`config.mk`:
```
export PLATFORM = asap7
export DESIGN_NAME = bnn_weight_loader
export DESIGN_NICKNAME = d
export VERILOG_FILES = /design/src/rtl/bnn_weight_loader.sv
export SDC_FILE = /design/constraint.sdc
export NUM_CORES = 1
export LEC_CHECK = 0
export BUFFER_PORTS_ARGS = -buffer_cell BUFx3_ASAP7_75t_R
export CAP_MARGIN = 20
export CORE_MARGIN = 0.75
export CORE_UTILIZATION = 40
export CORNER = BC
export DETAILED_ROUTE_END_ITERATION = 10
export GPL_ROUTABILITY_DRIVEN = 0
export HOLD_SLACK_MARGIN = 2.0
export PLACE_DENSITY = 0.55
export SETUP_SLACK_MARGIN = 2.0
export SYNTH_ARGS = -nofsm -noshare
export SYNTH_HDL_FRONTEND = slang
export SYNTH_SLANG_ARGS = --single-unit
```
`constraint.sdc`:
```
# times in ps, capacitances in fF
create_clock -name clk -period 230 [get_ports clk]
set_input_delay 34.5 -clock clk [delete_from_list [all_inputs] [get_ports clk]]
set_output_delay 34.5 -clock clk [all_outputs]
set_load 2 [all_outputs]
```
`src/rtl/bnn_weight_loader.sv`:
```
// -----------------------------------------------------------------------------
// bnn_weight_loader
//
// Framed nibble-stream weight loader for the 8-8-4 BNN core. A frame is a sync
// nibble followed by two nibbles per neuron (low half first). The two nibbles
// for a neuron are assembled into a shadow buffer. When the frame is complete,
// the whole buffer is committed to the core as a burst of per-neuron write
// strobes. A partial or corrupted frame never reaches the core because nothing
// is written until the full frame has been received and, optionally, verified.
//
// Optional feature macro: BNN_WLOAD_CHECKSUM_EN
//   defined     : the frame carries one trailing XOR checksum nibble. On a
//                 mismatch, err pulses, err_sticky is set and the frame is
//                 dropped.
//   not defined : there is no checksum nibble. The last data nibble moves
//                 straight to commit. err and err_sticky are tied 0.
//
// Ports
//   clk        in   rising-edge clock
//   rst_n      in   asynchronous active-low reset
//   ena        in   global enable; when low, everything holds and pulses are low
//   nib_in     in   [3:0] nibble data
//   nib_valid  in   nibble qualifier
//   w_wr_en    out  weight write strobe to the core
//   w_addr     out  [3:0] neuron index of the current write
//   w_data     out  [7:0] weight value of the current write
//   busy       out  high whenever the loader is not idle
//   done       out  one-cycle pulse after the last commit write
//   err        out  one-cycle pulse on checksum mismatch
//   err_sticky out  set by err, cleared by the next done or by reset
// -----------------------------------------------------------------------------
module bnn_weight_loader #(
    parameter int         NUM_NEURONS = 12,
    parameter logic [3:0] SYNC_NIBBLE = 4'hA
) (
    input  logic       clk,
    input  logic       rst_n,
    input  logic       ena,
    input  logic [3:0] nib_in,
    input  logic       nib_valid,
    output logic       w_wr_en,
    output logic [3:0] w_addr,
    output logic [7:0] w_data,
    output logic       busy,
    output logic       done,
    output logic       err,
    output logic       err_sticky
);

    // The counter must be able to hold 0..2*NUM_NEURONS.
    localparam int CNT_W = $clog2(2 * NUM_NEURONS + 1);
    // Width of the neuron index. It is wide enough to reach NUM_NEURONS-1.
    localparam int IDX_W = CNT_W - 1;

    localparam logic [CNT_W-1:0] LAST_DATA_CNT = CNT_W'(2 * NUM_NEURONS - 1);
    localparam logic [CNT_W-1:0] COMMIT_END    = CNT_W'(NUM_NEURONS);

    typedef enum logic [1:0] {
        S_IDLE   = 2'd0,
        S_DATA   = 2'd1,
        S_CSUM   = 2'd2,
        S_COMMIT = 2'd3
    } state_t;

    state_t             r_state;
    state_t             w_state_next;

    logic [CNT_W-1:0]   r_cnt;
    logic [CNT_W-1:0]   w_cnt_next;
    logic [3:0]         r_low;
    logic [3:0]         w_low_next;

    logic               r_wr_en;
    logic               w_wr_en_next;
    logic [3:0]         r_addr;
    logic [3:0]         w_addr_next;
    logic [7:0]         r_data;
    logic               r_busy;
    logic               r_done;
    logic               w_done_next;

    logic               w_accept;
    logic               w_last_data;
    logic               w_commit_end;
    logic               w_data_wr;      // high-half nibble completes a shadow entry
    logic               w_rd_en;        // load w_data from the shadow buffer

    logic [NUM_NEURONS-1:0] w_shadow_we;
    logic [7:0]             w_shadow [NUM_NEURONS];

`ifdef BNN_WLOAD_CHECKSUM_EN
    logic [3:0]         r_csum;
    logic [3:0]         w_csum_next;
    logic               w_csum_ok;
    logic               r_err;
    logic               w_err_next;
    logic               r_err_sticky;
    logic               w_sticky_next;

    assign w_csum_ok = (nib_in == r_csum);
`endif

    assign w_accept     = ena && nib_valid;
    assign w_last_data  = (r_cnt == LAST_DATA_CNT);
    assign w_commit_end = (r_cnt == COMMIT_END);

    // -------------------------------------------------------------------------
    // FSM: state register
    // -------------------------------------------------------------------------
    always_ff @(posedge clk or negedge rst_n) begin
        if (!rst_n) begin
            r_state <= S_IDLE;
        end else begin
            r_state <= w_state_next;
        end
    end

    // -------------------------------------------------------------------------
    // FSM: next-state logic. If ena is low, the FSM is frozen.
    // -------------------------------------------------------------------------
    always_comb begin
        w_state_next = r_state;
        if (ena) begin
            case (r_state)
                S_IDLE: begin
                    if (nib_valid && (nib_in == SYNC_NIBBLE)) begin
                        w_state_next = S_DATA;
                    end
                end
                S_DATA: begin
                    if (nib_valid && w_last_data) begin
`ifdef BNN_WLOAD_CHECKSUM_EN
                        w_state_next = S_CSUM;
`else
                        w_state_next = S_COMMIT;
`endif
                    end
                end
`ifdef BNN_WLOAD_CHECKSUM_EN
                S_CSUM: begin
                    if (nib_valid) begin
                        w_state_next = w_csum_ok ? S_COMMIT : S_IDLE;
                    end
                end
`endif
                S_COMMIT: begin
                    if (w_commit_end) begin
                        w_state_next = S_IDLE;
                    end
                end
                default: w_state_next = S_IDLE;
            endcase
        end
    end

    // -------------------------------------------------------------------------
    // FSM: output / datapath next-value logic.
    // The counter is shared. It counts data nibbles in DATA and write
    // addresses in COMMIT. Pulses default low, so they are forced low while
    // ena is low; all other values hold.
    // -------------------------------------------------------------------------
    always_comb begin
        w_cnt_next   = r_cnt;
        w_low_next   = r_low;
        w_wr_en_next = 1'b0;
        w_addr_next  = r_addr;
        w_done_next  = 1'b0;
        w_data_wr    = 1'b0;
        w_rd_en      = 1'b0;
`ifdef BNN_WLOAD_CHECKSUM_EN
        w_csum_next   = r_csum;
        w_err_next    = 1'b0;
        w_sticky_next = r_err_sticky;
`endif
        if (ena) begin
            case (r_state)
                S_IDLE: begin
                    if (nib_valid && (nib_in == SYNC_NIBBLE)) begin
                        w_cnt_next = '0;
`ifdef BNN_WLOAD_CHECKSUM_EN
                        w_csum_next = 4'h0;
`endif
                    end
                end
                S_DATA: begin
                    if (w_accept) begin
`ifdef BNN_WLOAD_CHECKSUM_EN
                        w_csum_next = r_csum ^ nib_in;
`endif
                        if (r_cnt[0] == 1'b0) begin
                            w_low_next = nib_in;
                        end else begin
                            w_data_wr = 1'b1;
                        end
                        w_cnt_next = w_last_data ? '0 : (r_cnt + CNT_W'(1));
                    end
                end
`ifdef BNN_WLOAD_CHECKSUM_EN
                S_CSUM: begin
                    if (w_accept) begin
                        w_cnt_next = '0;
                        if (!w_csum_ok) begin
                            w_err_next    = 1'b1;
                            w_sticky_next = 1'b1;
                        end
                    end
                end
`endif
                S_COMMIT: begin
                    if (!w_commit_end) begin
                        w_wr_en_next = 1'b1;
                        w_addr_next  = 4'(r_cnt);
                        w_rd_en      = 1'b1;
                        w_cnt_next   = r_cnt + CNT_W'(1);
                    end else begin
                        // The cycle after the last strobe closes the burst.
                        w_done_next = 1'b1;
                        w_cnt_next  = '0;
`ifdef BNN_WLOAD_CHECKSUM_EN
                        w_sticky_next = 1'b0;
`endif
                    end
                end
                default: begin
                    w_cnt_next = '0;
                end
            endcase
        end
    end

    // -------------------------------------------------------------------------
    // Datapath and output registers
    // -------------------------------------------------------------------------
    always_ff @(posedge clk or negedge rst_n) begin
        if (!rst_n) begin
            r_cnt   <= '0;
            r_low   <= 4'h0;
            r_wr_en <= 1'b0;
            r_addr  <= 4'h0;
            r_data  <= 8'h00;
            r_busy  <= 1'b0;
            r_done  <= 1'b0;
        end else begin
            r_cnt   <= w_cnt_next;
            r_low   <= w_low_next;
            r_wr_en <= w_wr_en_next;
            r_addr  <= w_addr_next;
            r_busy  <= (w_state_next != S_IDLE);
            r_done  <= w_done_next;
            // Registered read of the shadow buffer. It stays aligned with the
            // strobe and address.
            if (w_rd_en) begin
                r_data <= w_shadow[r_cnt[IDX_W-1:0]];
            end
        end
    end

`ifdef BNN_WLOAD_CHECKSUM_EN
    always_ff @(posedge clk or negedge rst_n) begin
        if (!rst_n) begin
            r_csum       <= 4'h0;
            r_err        <= 1'b0;
            r_err_sticky <= 1'b0;
        end else begin
            r_csum       <= w_csum_next;
            r_err        <= w_err_next;
            r_err_sticky <= w_sticky_next;
        end
    end

    assign err        = r_err;
    assign err_sticky = r_err_sticky;
`else
    assign err        = 1'b0;
    assign err_sticky = 1'b0;
`endif

    // -------------------------------------------------------------------------
    // Shadow buffer: one 8-bit entry per neuron. It is never cleared between
    // frames, because every commit rewrites all entries.
    // -------------------------------------------------------------------------
    genvar gi;
    generate
        for (gi = 0; gi < NUM_NEURONS; gi++) begin : g_shadow
            logic [7:0] r_entry;

            assign w_shadow_we[gi] = w_data_wr &&
                                     (r_cnt[CNT_W-1:1] == IDX_W'(gi));

            always_ff @(posedge clk or negedge rst_n) begin
                if (!rst_n) begin
                    r_entry <= 8'h00;
                end else if (w_shadow_we[gi]) begin
                    r_entry <= {nib_in, r_low};
                end
            end

            assign w_shadow[gi] = r_entry;
        end
    endgenerate

    assign w_wr_en = r_wr_en;
    assign w_addr  = r_addr;
    assign w_data  = r_data;
    assign busy    = r_busy;
    assign done    = r_done;

endmodule

```
`asap7_excerpts/config.mk`:
```
# Excerpt of asap7/config.mk
# A value set with ?= is a default, which the design's own settings replace.
export DONT_USE_CELLS          = *x1p*_ASAP7* *xp*_ASAP7*
export DONT_USE_CELLS          += SDF* ICG*
export IO_PLACER_H             ?= M4
export IO_PLACER_V             ?= M5
export PLACE_DENSITY ?= 0.60
export MIN_ROUTING_LAYER       ?= M2
export MIN_CLK_ROUTING_LAYER   ?= M4
export MAX_ROUTING_LAYER       ?= M7
```
`asap7_excerpts/tech.lef`:
```
# Excerpt of asap7/lef/asap7_tech_1x_201209.lef
LAYER M1
  TYPE ROUTING ;
  DIRECTION VERTICAL ;
  PITCH 0.036 ;
  WIDTH 0.018 ;
END M1
LAYER M2
  TYPE ROUTING ;
  DIRECTION HORIZONTAL ;
  WIDTH 0.018 ;
  PITCH 0.045 0.036 ;
END M2
LAYER M3
  TYPE ROUTING ;
  DIRECTION VERTICAL ;
  PITCH 0.036 ;
  WIDTH 0.018 ;
END M3
LAYER M4
  TYPE ROUTING ;
  DIRECTION HORIZONTAL ;
  PITCH 0.048 ;
  WIDTH 0.024 ;
END M4
LAYER M5
  TYPE ROUTING ;
  DIRECTION VERTICAL ;
  PITCH 0.048 ;
  WIDTH 0.024 ;
END M5
LAYER M6
  TYPE ROUTING ;
  DIRECTION HORIZONTAL ;
  PITCH 0.064 ;
  WIDTH 0.032 ;
END M6
LAYER M7
  TYPE ROUTING ;
  DIRECTION VERTICAL ;
  PITCH 0.064 ;
  WIDTH 0.032 ;
  TYPE ROUTING ;
  DIRECTION VERTICAL ;
END M7
# Excerpt of asap7/lef/asap7sc7p5t_28_R_1x_220121a.lef
SITE asap7sc7p5t
  CLASS CORE ;
  SIZE 0.054 BY 0.270 ;
END asap7sc7p5t
```
`asap7_excerpts/setRC.tcl`:
```
# Excerpt of asap7/setRC.tcl
# kohm/um and fF/um, for estimates until the routed wires are extracted.
set_layer_rc -layer M2 -resistance 4.62311E-02 -capacitance 1.84542E-01
set_layer_rc -layer M3 -resistance 3.63251E-02 -capacitance 1.53955E-01
set_layer_rc -layer M4 -resistance 2.03083E-02 -capacitance 1.89434E-01
set_layer_rc -layer M5 -resistance 1.93005E-02 -capacitance 1.71593E-01
set_layer_rc -layer M6 -resistance 1.18619E-02 -capacitance 1.76146E-01
set_layer_rc -layer M7 -resistance 1.25311E-02 -capacitance 1.47030E-01
set_wire_rc -signal -resistance 3.23151E-02 -capacitance 1.73323E-01
set_wire_rc -clock -resistance 5.13971E-02 -capacitance 1.44549E-01
```
`asap7_excerpts/cells.lib`:
```
/* Parts of the Liberty data used for synthesis and timing (excerpt, values as in the source). It
   holds, for a selection of cell families, the type with the most instances after synthesis (run
   1). It also covers part of the worst setup path after synthesis (run 1). Delay tables are given
   for some arcs of that path, cut to the rows and columns near its slews and loads. Where several
   tables fit an arc's edges, the slowest sets its delay; tables that set no delay on this path are
   left out. The other tables are samples, cut to their first index points. All files have the units
   and conditions of the first. Other cells, attributes and tables are omitted. */
/* asap7/lib/NLDM/asap7sc7p5t_INVBUF_RVT_FF_nldm_220122.lib.gz */
library (asap7sc7p5t_INVBUF_RVT_FF_nldm_211120) {
  delay_model : table_lookup;
  capacitive_load_unit (1,ff);
  leakage_power_unit : "1pW";
  time_unit : "1ps";
  voltage_unit : "1V";
  nom_temperature : 0;
  nom_voltage : 0.77;
  operating_conditions (PVT_0P77V_0C) {
    process : 1;
    temperature : 0;
    voltage : 0.77;
  }
  lu_table_template (delay_template_7x7_x1) {
    variable_1 : input_net_transition;
    variable_2 : total_output_net_capacitance;
  }
  cell (BUFx6f_ASAP7_75t_R) {
    area : 0.1458;
    pin (Y) {
      direction : output;
      function : "A";
      timing () {
        related_pin : "A";
        timing_sense : positive_unate;
        timing_type : combinational;
        cell_rise (delay_template_7x7_x1) {
          index_1 ("10, 20, 40");
          index_2 ("5.76, 11.52");
          values ( \
            "14.4453, 17.3573", \
            "17.0001, 19.9247", \
            "20.5212, 23.5191" \
          );
        }
      }
    }
    pin (A) {
      direction : input;
      capacitance : 1.33316;
    }
  }
  cell (INVx1_ASAP7_75t_R) {
    area : 0.04374;
    leakage_power () {
      value : 32.6162;
    }
    pin (Y) {
      direction : output;
      function : "!A";
    }
    pin (A) {
      direction : input;
      capacitance : 0.683716;
    }
  }
}
/* asap7/lib/NLDM/asap7sc7p5t_OA_RVT_FF_nldm_211120.lib.gz */
library (asap7sc7p5t_OA_RVT_FF_nldm_211120) {
  lu_table_template (delay_template_7x7_x1) {
    variable_1 : input_net_transition;
    variable_2 : total_output_net_capacitance;
  }
  power_lut_template (power_template_7x7_x1) {
    variable_1 : input_transition_time;
    variable_2 : total_output_net_capacitance;
  }
  cell (OA21x2_ASAP7_75t_R) {
    area : 0.10206;
    leakage_power () {
      value : 118.393;
    }
    pin (Y) {
      direction : output;
      function : "(A1 * B) + (A2 * B)";
      timing () {
        related_pin : "B";
        timing_sense : positive_unate;
        timing_type : combinational;
        when : "(A1 * !A2)";
        cell_rise (delay_template_7x7_x1) {
          index_1 ("10, 20, 40");
          index_2 ("1.44, 2.88");
          values ( \
            "17.1387, 19.688", \
            "18.9316, 21.4773", \
            "21.713, 24.3251" \
          );
        }
      }
      internal_power () {
        related_pin : "B";
        when : "(!A1 * A2)";
        rise_power (power_template_7x7_x1) {
          index_1 ("5, 10, 20");
          index_2 ("1.44, 2.88, 5.76");
          values ( \
            "0.2211, 0.231332, 0.242734", \
            "0.215092, 0.224645, 0.236653", \
            "0.210249, 0.217085, 0.221296" \
          );
        }
      }
    }
    pin (A1) {
      direction : input;
      capacitance : 0.618357;
    }
    pin (A2) {
      direction : input;
      capacitance : 0.64849;
    }
    pin (B) {
      direction : input;
      capacitance : 0.636321;
    }
  }
}
/* asap7/lib/NLDM/asap7sc7p5t_SIMPLE_RVT_FF_nldm_211120.lib.gz */
library (asap7sc7p5t_SIMPLE_RVT_FF_nldm_250407) {
  lu_table_template (delay_template_7x7) {
    variable_1 : input_net_transition;
    variable_2 : total_output_net_capacitance;
  }
  cell (AND2x2_ASAP7_75t_R) {
    area : 0.08748;
    cell_leakage_power : 91.3895;
    leakage_power () {
      value : 91.3895;
    }
    pin (Y) {
      direction : output;
      function : "(A * B)";
    }
    pin (A) {
      direction : input;
      capacitance : 0.565527;
    }
    pin (B) {
      direction : input;
      capacitance : 0.577011;
    }
  }
  cell (NAND2x1_ASAP7_75t_R) {
    area : 0.08748;
    cell_leakage_power : 73.0228;
    leakage_power () {
      value : 73.0228;
    }
    pin (Y) {
      direction : output;
      function : "(!A) + (!B)";
      timing () {
        related_pin : "B";
        timing_sense : negative_unate;
        timing_type : combinational;
        cell_rise (delay_template_7x7) {
          index_1 ("5, 10");
          index_2 ("0.72, 1.44, 2.88");
          values ( \
            "6.22961, 8.31209, 12.2772", \
            "7.80387, 9.91639, 13.8902" \
          );
        }
      }
    }
    pin (A) {
      direction : input;
      capacitance : 1.07898;
    }
    pin (B) {
      direction : input;
      capacitance : 1.08055;
    }
  }
  cell (NAND2x2_ASAP7_75t_R) {
    area : 0.1458;
    pin (Y) {
      direction : output;
      function : "(!A) + (!B)";
      timing () {
        related_pin : "B";
        timing_sense : negative_unate;
        timing_type : combinational;
        cell_fall (delay_template_7x7) {
          index_1 ("10, 20");
          index_2 ("1.44, 2.88");
          values ( \
            "6.33679, 8.18775", \
            "7.66387, 10.1078" \
          );
        }
      }
    }
    pin (A) {
      direction : input;
      capacitance : 2.09909;
    }
    pin (B) {
      direction : input;
      capacitance : 2.22176;
    }
  }
  cell (OR4x2_ASAP7_75t_R) {
    area : 0.11664;
    pin (Y) {
      direction : output;
      function : "(A) + (B) + (C) + (D)";
      timing () {
        related_pin : "D";
        timing_sense : positive_unate;
        timing_type : combinational;
        cell_fall (delay_template_7x7) {
          index_1 ("5, 10, 20");
          index_2 ("2.88, 5.76, 11.52");
          values ( \
            "34.883, 40.1276, 48.715", \
            "35.6892, 40.9294, 49.5161", \
            "37.1541, 42.398, 50.9912" \
          );
        }
      }
    }
    pin (A) {
      direction : input;
      capacitance : 0.656953;
    }
    pin (B) {
      direction : input;
      capacitance : 0.61397;
    }
    pin (C) {
      direction : input;
      capacitance : 0.611683;
    }
    pin (D) {
      direction : input;
      capacitance : 0.629715;
    }
  }
}
/* asap7/lib/NLDM/asap7sc7p5t_SEQ_RVT_FF_nldm_220123.lib */
library (asap7sc7p5t_SEQ_RVT_FF_nldm_220123) {
  lu_table_template (delay_template_7x7) {
    variable_1 : input_net_transition;
    variable_2 : total_output_net_capacitance;
  }
  power_lut_template (passive_power_template_7x1) {
    variable_1 : input_transition_time;
  }
  cell (DFFASRHQNx1_ASAP7_75t_R) {
    area : 0.37908;
    leakage_power () {
      value : 190.671;
    }
    pin (QN) {
      direction : output;
      function : "IQN";
      timing () {
        related_pin : "CLK";
        timing_sense : non_unate;
        timing_type : rising_edge;
        cell_rise (delay_template_7x7) {
          index_1 ("5, 10, 20");
          index_2 ("0.72, 1.44");
          values ( \
            "36.9439, 40.4758", \
            "38.459, 42.001", \
            "41.1668, 44.7092" \
          );
        }
      }
    }
    pin (CLK) {
      direction : input;
      capacitance : 0.503152;
      internal_power () {
        when : "(!D * !RESETN * !SETN * !QN)";
        rise_power (passive_power_template_7x1) {
          index_1 ("5, 10");
          values ( \
            "0.3345, 0.32966" \
          );
        }
      }
    }
    pin (D) {
      direction : input;
      capacitance : 0.623429;
    }
    pin (RESETN) {
      direction : input;
      capacitance : 0.802909;
    }
    pin (SETN) {
      direction : input;
      capacitance : 1.16446;
    }
    ff (IQN,IQNN) {
      clear : "!SETN";
      clocked_on : "CLK";
      next_state : "!D";
      preset : "!RESETN";
    }
  }
}
```
# [Use of the excerpt's cells after synthesis (run 1)]
[synth_cells_by_type] cell="DFFASRHQNx1" n=122 total_area_um2=46.248
[synth_cells_by_type] cell="OA21x2" n=108 total_area_um2=11.022
[synth_cells_by_type] cell="NAND2x1" n=103 total_area_um2=9.010
[synth_cells_by_type] cell="INVx1" n=44 total_area_um2=1.925
[synth_cells_by_type] cell="AND2x2" n=33 total_area_um2=2.887
[synth_cells_by_type] cell="BUFx6f" n=6 total_area_um2=0.875
[synth_cells_by_type] cell="OR4x2" n=2 total_area_um2=0.233
[synth_cells_by_type] cell="NAND2x2" n=1 total_area_um2=0.146
[synth_cells_by_type] cell="other types (28)" n=217 total_area_um2=21.739
[synth_cells_by_type] cell="total" n=636 total_area_um2=94.085

# [Cell delays on the worst setup path before layout (run 1)]
# No wires, ideal clock.
[synth_path_start] path_kind="reg2reg" launch_clk_at_ps=0.0
[synth_path_arcs] cell="DFFASRHQNx1" arc="CLK to QN" edges="rise to rise" in_slew_ps=0.0 output_load_fF=1.33 arc_delay_ps=38.4 out_arrival_ps=38.4
[synth_path_arcs] cell="BUFx6f" arc="A to Y" edges="rise to rise" in_slew_ps=17.7 output_load_fF=6.61 arc_delay_ps=16.8 out_arrival_ps=55.3
[synth_path_arcs] cell="NAND2x2" arc="B to Y" edges="rise to fall" in_slew_ps=10.2 output_load_fF=1.78 arc_delay_ps=6.8 out_arrival_ps=62.1
[synth_path_arcs] cell="OR4x2" arc="D to Y" edges="fall to fall" in_slew_ps=8.2 output_load_fF=5.03 arc_delay_ps=39.3 out_arrival_ps=101.4
[synth_path_arcs] cell="OR4x1" arc="C to Y" edges="fall to fall" in_slew_ps=21.5 output_load_fF=1.33 arc_delay_ps=30.3 out_arrival_ps=131.7
[synth_path_arcs] cell="BUFx6f" arc="A to Y" edges="fall to fall" in_slew_ps=13.1 output_load_fF=10.46 arc_delay_ps=18.2 out_arrival_ps=149.9
[synth_path_arcs] cell="BUFx12f" arc="A to Y" edges="fall to fall" in_slew_ps=12.4 output_load_fF=7.35 arc_delay_ps=15.1 out_arrival_ps=165.0
[synth_path_arcs] cell="NAND2x1" arc="B to Y" edges="fall to rise" in_slew_ps=7.4 output_load_fF=0.64 arc_delay_ps=6.7 out_arrival_ps=171.7
[synth_path_arcs] cell="OA21x2" arc="B to Y" edges="rise to rise" in_slew_ps=12.3 output_load_fF=0.62 arc_delay_ps=16.1 out_arrival_ps=187.8
[synth_capture] arrival_time_ps=187.8 t_required_ps=215.3 path_slack_ps=27.5

==> results by group, run 1 <==
Floorplan
  – I/O pin count: 25
  – Die Y: between 15 and 20 um
  – DIE AREA: 283 um^2
  – Row count: between 50 and 60
  – Die X: roughly 17 um
  – Initial Util: approximately 40%
  – Core area: roughly 230 um^2

Synthesis
  – Ys Warns: 1
  – Seq/Total Area, Yosys: around half
  – Post-synthesis compound-gate area fraction: a little under a quarter
  – Synth cell types: 36
  – FF+latch count, synth: 122
  – Top_reg_cell synth: DFFASRHQNx1
  – Synthesized cell area: approximately 94 um^2
  – XOR/XNOR share of the synthesized area: 0%
  – Post-synth top cells: DFFASRHQNx1, OA21x2, NAND2x1
  – Avg Inst Size Synth: around 0.15 um^2
  – Main combinational cell family by area after synthesis: compound AO/OA/AOI/OAI gates
  – Adder-cell area share of the yosys netlist: 0%
  – Simple-Gate Fraction of Synth Area: 20.5%
  – Synth top area cells: DFFASRHQNx1, OA21x2, NAND2x1, AND2x2, AO21x1
  – Async SR Flop Fraction: 100%
  – Post-Synthesis Cells: around 640
  – Count leader, synth: DFFASRHQNx1
  – Synth area leader: DFFASRHQNx1
  – Top cell type's share of synthesized area: 49.2%

Status
  – Outcome: finished clean

Finish
  – Layout cell share with drive strength beyond 1: 34.6%
  – Fin nets: approximately 790
  – Finished Core Util: 47.0%
  – Antenna cells: 0
  – Synth-to-Final Area Change: 15.4%

Global routing
  – Largest net degree at the start of global routing: 37
  – Overflow after GRT: 0
  – Gr usage total: a little under 10%
  – Number of global-route vias before repair: ~5800
  – First-pass GRT wire length: ~3.3 mm

Worst setup path
  – WP data arrival: 265 ps
  – Crit path max fanout: 17
  – Worst Path Required: 276 ps
  – CP Capture Type: register
  – CP Launch Type: register
  – Worst path max stage delay: about 60 ps
  – Crit path kind: reg2reg
  – CP max stage cell: DFFASRHQNx1
  – Worst-path cell chain: OR4x2 -> OR4x1 -> BUFx3 -> NAND2x1 -> OA21x2

Route
  – Residual DRC: 0
  – Avg Vias per Cell: 7.14
  – DR WL M3: between 1 and 1.5 mm
  – Final wirelength: around 2.2 mm
  – Initial drt markers: 130
  – Drt wl/cell: ~2.4 um
  – Post-route antenna net violation count: 0
  – M4 wire len: between 150 and 200 um
  – WL M2: roughly 890 um
  – Vias: between 6000 and 7000
  – DRT Pass-1 Iters: 4

Place
  – DP Wirelength: 1.49 mm
  – Post-Place Worst Slack: roughly 19 ps
  – Port Buf Inserts: 22

STA
  – Fraction of the cycle the final worst path needs: 95.2%
  – Post-route setup slack: roughly 11 ps
  – Final setup fails: 0
  – Max frequency: between 4000 and 5000 MHz
  – Worst-Margin Slew: about 85 ps
  – Slew Limit Fails: 0
  – Crit path time final: roughly 220 ps
  – Final Hold Vio Count: 0
  – Worst Clk Skew: between 3 and 4 ps
  – Slew HR: between 70% and 80%
  – Setup TNS: 0 ps
  – RSZ-0062 raised after global routing: false

Clocking
  – Post-CTS setup buffers: 0
  – CTS clk-pin slew, worst paths: 13 ps
  – Sinks on the clock net: 122
  – Htree depth: 4
  – CTS max path bufs: 2
  – Root cell of the clock tree: BUFx4
  – Worst-Skew Late Latency: around 62 ps
  – Cts bufs inserted: 17
  – TritonCTS clock tree: built

Power
  – Comb power frac: 43.9%
  – P per Cell Area: about 40000 mW/mm^2
  – LEAKAGE: between 0.06 and 0.07 uW
  – Flop pwr share: about a third
  – Clock group share of total power: a little over a fifth
  – Sw Pwr: between 1500 and 2000 uW
  – VDD IR max: 0.0103 V
  – Sw frac: 35.4%
  – Internal Power: approximately 2800 uW

Worst hold path
  – Hold WC Path Type: in2async

Flow run
  – MaxCap Viol Count: 0
==> cell type report <==
class                      count  area, um^2
timing repair buffer          62        5.53
clock inverter                 4       0.321
inverter                      47        2.11
tie                          124        5.42
fill                        1175         123
multi-input combinational    412        40.6
clock buffer                  26        5.02
tap                          112        3.27
sequential                   122        46.2
==> state kept, by name, indices dropped and copies added (netlist names) <==
name,flops
w_wr_en,1
busy,1
g_shadow.r_entry,96
r_cnt,5
w_addr,4
w_data,8
done,1
r_low,4
r_state,2
==> worst max-delay path, delay by kind of cell (launching register included) <==
kind / cells / cell delay, ps
and+or+nand+nor: 3 / 91
DFF: 1 / 60
AOI/OAI and AO/OA: 1 / 17
buffers and inverters: 1 / 26
==> final timing paths <==
check | to | from | slack [ps] | cells after the start
setup / recovery | g_shadow[11].r_entry[0] | r_state[0] | 11 | 5
hold / removal | g_shadow[1].r_entry[2] | rst_n | 3 | 3
setup reg to reg | g_shadow[11].r_entry[0] | r_state[0] | 11 | 5
hold reg to reg | w_data[3] | w_data[3] | 39 | 1
max in group asynchronous | r_cnt[0] | rst_n | 168 | 4
min in group clk | r_state[1] | ena | 9 | 4
==> cell usage in the layout (no fill, tap or decap), types with 2 or more instances in the layout <==
master	n
OR2x2	16
AO21x1	27
INVx4	2
BUFx8	5
TIEHIx1	122
OR3x2	2
OA21x2	108
AND4x1	5
OAI21x1	14
BUFx10	16
BUFx3	49
OR4x1	6
INVx1	44
AND3x1	7
AOI21x1	8
NOR2x1	20
BUFx2	10
AO22x1	3
OA211x2	10
OR4x2	2
INVx3	3
BUFx6f	4
OAI22x1	9
DFFASRHQNx1	122
OA33x2	8
BUFx12	3
AND2x2	33
TIELOx1	2
AND5x1	3
OR3x1	17
AO221x1	6
INVx2	2
NAND2x1	103
==> per-stage QoR <==
stage | cell area [um^2] | hold slack, ps | cells | power, uW
3_5_place_dp | 103 | 38.9 | 870 | 3420
3_3_place_gp | 103 | 38.5 | 870 | 3420
6_report | 109 | 3.40 | 909 | 4360
2_1_floorplan | 99.4 | 17.6 | 758 | 3080
4_1_cts | 109 | 3.72 | 909 | 4370
5_1_grt | 109 | 2.27 | 909 | 4490
==> cells by family after synthesis <==
kind of cell	Yosys count
AOI/OAI and AO/OA	196
buffers and inverters	100
DFF	122
other	2
and+or+nand+nor	216
==> timing repair <==
action / 4_1_cts / 5_1_grt
gates resized for setup: 0 / 0
hold buffers: 9 / 0
hold endpoints to repair: 63 / 0
==> layer usage <==
metal	vias to the layer above	part of all wire, %	global-route usage [%]
M7	-	0	0
M6	0	0	0
M5	0	0.77	1.31
M4	20	7.4	2.45
M3	365	51	19.7
M2	3793	41	23.5
M1	2314	-	-
==> power groups by stage <==
stage | clock network [uW] | registers [uW] | logic, uW
after floorplan | 0 | 1470 | 1610
after global placement | 0 | 1520 | 1890
after detailed placement | 0 | 1520 | 1900
after CTS | 949 | 1510 | 1910
after global routing | 977 | 1520 | 1990
final | 940 | 1510 | 1910
Note: power is estimated with default switching activity, not from simulation.
==> run 2, diff against run 1 <==
==> constraint.sdc (replaced) <==
# times in ps, capacitances in fF
create_clock -name clk -period 230 [get_ports clk]
set_input_delay 11.5 -clock clk [delete_from_list [all_inputs] [get_ports clk]]
set_output_delay 11.5 -clock clk [all_outputs]
set_load 2 [all_outputs]
==> results by group, run 2 (synthesis results as in run 1) <==
STA
  – RSZ-0062 raised after global routing: false
  – Final setup fails: 0 (unchanged)
  – Max frequency: 4580 MHz (+0.33%)
  – Slew HR: 60.1% (-13 points)
  – Setup TNS: 0 ps (unchanged)
  – Worst-Margin Slew: 128 ps (+42.9 ps)
  – Fraction of the cycle the final worst path needs: 94.9% (-0.31 points)
  – Crit path time final: 218 ps (-0.721 ps)
  – Worst Clk Skew: 3.67 ps (-0.286 ps)
  – Final Hold Vio Count: 0 (unchanged)
  – Worst hold slack: 5.92 ps (+2.52 ps)
  – Post-route setup slack: 11.7 ps (+0.721 ps)
  – Slew Limit Fails: 0 (unchanged)

Clocking
  – Htree depth: 4 (unchanged)
  – CTS clk-pin slew, worst paths: 11 ps (-2 ps)
  – Sinks on the clock net: 122 (unchanged)
  – TritonCTS clock tree: built
  – CTS max path bufs: 2 (unchanged)
  – Cts bufs inserted: 17 (unchanged)
  – Worst-Skew Late Latency: 62 ps (about the same)
  – Root cell of the clock tree: BUFx4

Worst setup path
  – WP buf/inv: 0 (-1)
  – Worst path max stage delay: 61 ps (about the same)
  – CP max stage cell: DFFASRHQNx1
  – Top delay family on crit path: simple AND/OR/NAND/NOR gates
  – Crit path max fanout: 12 (-5)
  – Worst-path cell chain: NAND2x1 -> OR5x1 -> OR2x2 -> NAND2x1 -> OA21x2
  – Worst Path Required: 277 ps (about the same)
  – Crit path kind: reg2reg
  – R2R depth: 5 (unchanged)
  – WP data arrival: 265 ps (about the same)
  – CP Depth: 5 (unchanged)
  – CP Capture Type: register
  – Most frequent CP cell: NAND2x1
  – CP Launch Type: register

Finish
  – Layout cell share with drive strength beyond 1: 36.2% (+1.6 points)
  – Fin nets: 813 (+2.4%)
  – Finished Core Util: 47.8% (+0.83 points)
  – Largest Register: g_shadow.r_entry
  – Post-Layout Inst Area: 110 um^2 (+1.8%)
  – Antenna cells: 0 (unchanged)
  – Most frequent cells in the layout: DFFASRHQNx1, TIEHIx1, OA21x2
  – Synth-to-Final Area Change: 17.4%
  – Max reg flops: 96 (unchanged)

Power
  – LEAKAGE: 0.0622 uW (+2.9%)
  – P per Cell Area: 40100 mW/mm^2 (about the same)
  – VDD IR max: 0.0123 V (+19%)

Flow run
  – MaxCap Viol Count: 0 (unchanged)

Global routing
  – M3 Track Usage GR: 19.4% (-0.27 points)
  – First-pass GRT wire length: 3.34 mm (+1.1%)
  – M4 Usage GRT: 1.93% (-0.51 points)
  – Routing usage on M2: 23.6% (+0.091 points)
  – Most Used Layer, Global Route: M2
  – Overflow after GRT: 0 (unchanged)
  – Largest net degree at the start of global routing: 68 (+84%)
  – Gr usage total: 9.72% (+0.10 points)
  – Number of global-route vias before repair: 5830 (+1.4%)

Route
  – Initial drt markers: 172 (+32%)
  – Drt wl/cell: 2.36 um (-2.6%)
  – Avg Vias per Cell: 7.10 (-0.54%)
  – Residual DRC: 0 (unchanged)
  – Vias: 6599 (+1.6%)
  – DRT Pass-1 Iters: 4 (unchanged)
  – Final wirelength: 2.19 mm (-0.45%)
  – Post-route antenna net violation count: 0 (unchanged)

Place
  – Post-Place Worst Slack: 18.4 ps (-0.131 ps)
  – DP Wirelength: 1.44 mm (-3.2%)
  – Port Buf Inserts: 22 (unchanged)
  – Post-Place Cell Area: 103 um^2 (+0.37%)

Floorplan
  – Row count: 56 (unchanged)
  – Die X: 16.8 um (unchanged)
  – I/O pin count: 25 (unchanged)
  – Core area: 231 um^2 (unchanged)
  – Die Y: 16.8 um (unchanged)
  – Initial Util: 40.7% (unchanged)
  – DIE AREA: 283 um^2 (unchanged)

Worst hold path
  – Hold depth: 5
  – Hold WC Path Type: in2reg

Status
  – Outcome: finished clean
-- run 2: cell count changes in the layout (fill, tap and decap cells not counted) --
| cell | change |
|---|---|
| BUFx6f | +5 |
| BUFx8 | -3 |
| BUFx3 | -4 |
| BUFx2 | +20 |
| BUFx12 | +3 |
| INVx4 | -1 |
-- run 2: routing by layer --
| layer | share of wire [%] | routed length, um |
|---|---|---|
| M4 | 7.7 | 168 |
| M5 | 2.5 | 54 |
| M6 | 0 | 0 |
| M2 | 40 | 887 |
| M3 | 49 | 1080 |
| M7 | 0 | 0 |
-- run 2: layout make-up --
cell class                      count  area (um^2)
Fill cell                        1175          121
Sequential cell                   122         46.2
Multi-Input combinational cell    412         40.6
Timing Repair Buffer               81         7.22
Tie cell                          124         5.42
Clock buffer                       28         5.34
Tap cell                          112         3.27
Inverter                           47         2.11
Clock inverter                      3        0.233
-- run 2: worst paths after layout --
kind	startpoint	slack, ps	endpoint
worst max-delay path	r_cnt[4]	12	g_shadow[0].r_entry[1]
worst min-delay path	nib_in[3]	6	g_shadow[1].r_entry[7]
worst max register to register	r_cnt[4]	12	g_shadow[0].r_entry[1]
worst min register to register	w_data[7]	39	w_data[7]
max in group asynchronous	rst_n	176	g_shadow[5].r_entry[5]
min in group asynchronous	rst_n	8	w_data[1]
-- run 2: report_power, final --
part / switching (uW) / leakage [uW] / total, uW / internal (uW)
clock: 334 / 0.00518 / 980 / 646
combinational: 991 / 0.0419 / 1970 / 980
sequential: 225 / 0.0152 / 1480 / 1260
-- run 2: what timing repair did --
action                    4_1_cts  5_1_grt
hold buffers                   26        1
resized for setup               0        0
hold endpoints to repair      127        3
setup buffers                   0        0
-- run 2: metrics by stage --
| stage | instances | power [uW] |
|---|---|---|
| finish | 929 | 4430 |
| global route | 929 | 4570 |
| CTS | 928 | 4440 |
| detailed placement | 871 | 3440 |
| global placement | 871 | 3440 |
| floorplan | 758 | 3080 |
-- run 2: worst min-delay path: cells and delay by family --
kind | cells | cell delay [ps]
buffers and inverters | 3 | 36
and+or+nand+nor | 1 | 19
AOI/OAI and AO/OA | 1 | 12
==> run 3, diff against run 2 <==
- ABC_AREA: unset -> 1
==> results by group, run 3 <==
Place
  – Placed Cells incl. Taps: 1066 (+22%)
  – DP Wirelength: 1.54 mm (+6.5%)
  – Port Buf Inserts: 22 (unchanged)

Clocking
  – Root cell of the clock tree: BUFx4
  – Post-CTS setup buffers: 0 (unchanged)
  – Post_cts resized: 0 (unchanged)
  – Htree depth: 4 (unchanged)
  – Worst-Skew Late Latency: 66 ps (+4 ps)
  – Sinks on the clock net: 122 (unchanged)
  – Cts hold-fix bufs: 20 (-23%)
  – CTS clk-pin slew, worst paths: 13 ps (about the same)
  – CTS max path bufs: 2 (unchanged)
  – Cts bufs inserted: 17 (unchanged)
  – TritonCTS clock tree: built

Global routing
  – Overflow after GRT: 0 (unchanged)
  – Number of global-route vias before repair: 6477 (+11%)
  – Largest net degree at the start of global routing: 64 (-5.9%)
  – Gr usage total: 8.81% (-0.91 points)
  – First-pass GRT wire length: 3.64 mm (+8.9%)

Worst setup path
  – Crit path kind: reg2reg
  – Setup crit start: r_cnt[1]
  – R2r setup slk: 10 ps (about the same)
  – WP data arrival: 267 ps (+2 ps)
  – R2r startpoint: r_cnt[1]
  – CP Capture Type: register
  – R2R depth: 7 (+2)
  – Worst Path Required: 277 ps (about the same)
  – Crit path max fanout: 33 (+21)
  – CP Launch Type: register
  – Worst Setup EP: g_shadow[10].r_entry[0]
  – Capturing point of the worst reg2reg path: g_shadow[10].r_entry[0]

Route
  – WL M2: 1.00 mm (+13%)
  – Residual DRC: 0 (unchanged)
  – DR WL M3: 1.19 mm (+9.5%)
  – M4 wire len: 122 um (-27%)
  – Post-route antenna net violation count: 0 (unchanged)
  – Avg Vias per Cell: 6.23 (-12%)
  – Initial drt markers: 141 (-18%)
  – DRT Pass-1 Iters: 3 (-1)
  – Final wirelength: 2.34 mm (+6.5%)
  – Drt wl/cell: 2.09 um (-11%)
  – Vias: 6957 (+5.4%)

Status
  – Outcome: finished clean

Finish
  – Fin nets: 991 (+22%)
  – Antenna cells: 0 (unchanged)
  – Layout cell share with drive strength beyond 1: 15.1% (-21 points)
  – Commonest non-fill, non-tap cell in the layout: NOR2x1
  – Fin cells: 1117 (+20%)
  – Largest Register: g_shadow.r_entry
  – Synth-to-Final Area Change: 13.5%
  – Most frequent cells in the layout: NOR2x1, DFFASRHQNx1, TIEHIx1
  – Max reg flops: 96 (unchanged)

STA
  – Worst Clk Skew: 7.60 ps (+3.93 ps)
  – Slew Limit Fails: 0 (unchanged)
  – Worst hold slack: 5.62 ps (-0.300 ps)
  – Fraction of the cycle the final worst path needs: 95.5% (+0.62 points)
  – Slew HR: 64.5% (+4.4 points)
  – Final setup fails: 0 (unchanged)
  – RSZ-0062 raised after global routing: false
  – Final Hold Vio Count: 0 (unchanged)
  – Worst-Margin Slew: 114 ps (-14.2 ps)
  – Max frequency: 4550 MHz (-0.65%)
  – Crit path time final: 220 ps (+1.42 ps)
  – Setup TNS: 0 ps (unchanged)

Synthesis
  – Async SR Flop Fraction: 100% (unchanged)
  – Synth area leader: DFFASRHQNx1
  – FF+latch count, synth: 122 (unchanged)
  – Post-Synthesis Cells: 827 (+30%)
  – Top_reg_cell synth: DFFASRHQNx1
  – Synth top area cells: DFFASRHQNx1, NOR2x1, OAI21x1, AOI21x1, NAND2x1
  – Ys Warns: 1 (unchanged)
  – Top cell type's share of synthesized area: 41.1% (-8.1 points)
  – Post-synth top cells: NOR2x1, DFFASRHQNx1, INVx1
  – Synth cell types: 30 (-17%)
  – Count leader, synth: NOR2x1
  – Avg Inst Size Synth: 0.136 um^2 (-8.0%)
  – Seq/Total Area, Yosys: 41.1% (-8.1 points)
  – Synthesized cell area: 113 um^2 (+20%)

Power
  – Clock group share of total power: 26.4% (+4.3 points)
  – LEAKAGE: 0.0638 uW (+2.5%)
  – Flop pwr share: 26.4% (-7.0 points)
  – Sw Pwr: 1560 uW (+0.72%)
  – Comb power frac: 47.2% (+2.7 points)
  – Internal Power: 1830 uW (-36%)
  – P per Cell Area: 26500 mW/mm^2 (-34%)
  – Overall Power: 3390 uW (-23%)
  – Sw frac: 46.0% (+11 points)
  – VDD IR max: 0.00787 V (-36%)

Floorplan
  – DIE AREA: 334 um^2 (+18%)
  – Core area: 276 um^2 (+19%)
  – Row count: 61 (+8.9%)
  – Initial Util: 40.8% (+0.12 points)
  – I/O pin count: 25 (unchanged)
  – Die X: 18.3 um (+8.6%)
  – Die Y: 18.3 um (+8.6%)

Flow run
  – MaxCap Viol Count: 0 (unchanged)

Worst hold path
  – Hold WC Path Type: in2reg
run 3: metrics by stage:
stage / util [%] / worst slack, ps / instance area, um^2
2_1_floorplan: - / 26.0 / 118
5_1_grt: 46.4 / 4.84 / 128
4_1_cts: 46.4 / 12.0 / 128
3_5_place_dp: 44.0 / 14.3 / 121
3_3_place_gp: 44.0 / 15.4 / 121
6_report: 46.4 / 10.3 / 128
run 3: logic make-up after synthesis:
family | synth area share (%)
simple gates | 29.8
compound gates | 19.5
buf+inv | 9.27
flops | 41.1
xor+xnor | 0.285
other cells | 0.0777
run 3: power by group through the flow:
stage | sequential, uW | combinational (uW) | clock, uW
detailed placement | 908 | 1610 | 0
global route | 904 | 1690 | 935
global placement | 908 | 1610 | 0
CTS | 896 | 1620 | 903
finish | 894 | 1600 | 896
floorplan | 866 | 1410 | 0
run 3: final cells by class:
cell class	count	area (um^2)
fill	1508	148
tap	122	3.56
multi-input combinational	528	55.8
tie	124	5.42
inverter	127	5.79
sequential	122	46.2
clock inverter	11	1.01
timing repair buffer	63	5.98
clock buffer	20	4.01
run 3: routing by layer:
layer,vias up,share of wire (%),track usage (%)
M7,-,0,0
M6,0,0,0
M5,0,1.1,1.38
M4,33,5.2,1.92
M3,213,51,18.2
M2,3992,43,21.4
M1,2719,-,-
run 3: worst min-delay path by stage:
stage / start / endpoint / slack [ps] / depth (start not counted)
after floorplan: rst_n / busy / -5 / 0
after global placement: rst_n / g_shadow[7].r_entry[0] / 6 / 1
after detailed placement: rst_n / g_shadow[7].r_entry[0] / 5 / 1
after CTS: nib_in[0] / r_low[0] / 7 / 4
after global routing: nib_in[0] / g_shadow[6].r_entry[4] / 6 / 5
final: nib_in[0] / g_shadow[6].r_entry[4] / 6 / 5
run 3: worst max-delay path, stage by stage (launching register included):
cell and delay, ps:
DFFASRHQNx1 39, BUFx3 23, INVx3 13, NOR2x2 12, BUFx6f 27, NAND2x2 52
NAND2x1 15, OAI21x1 8
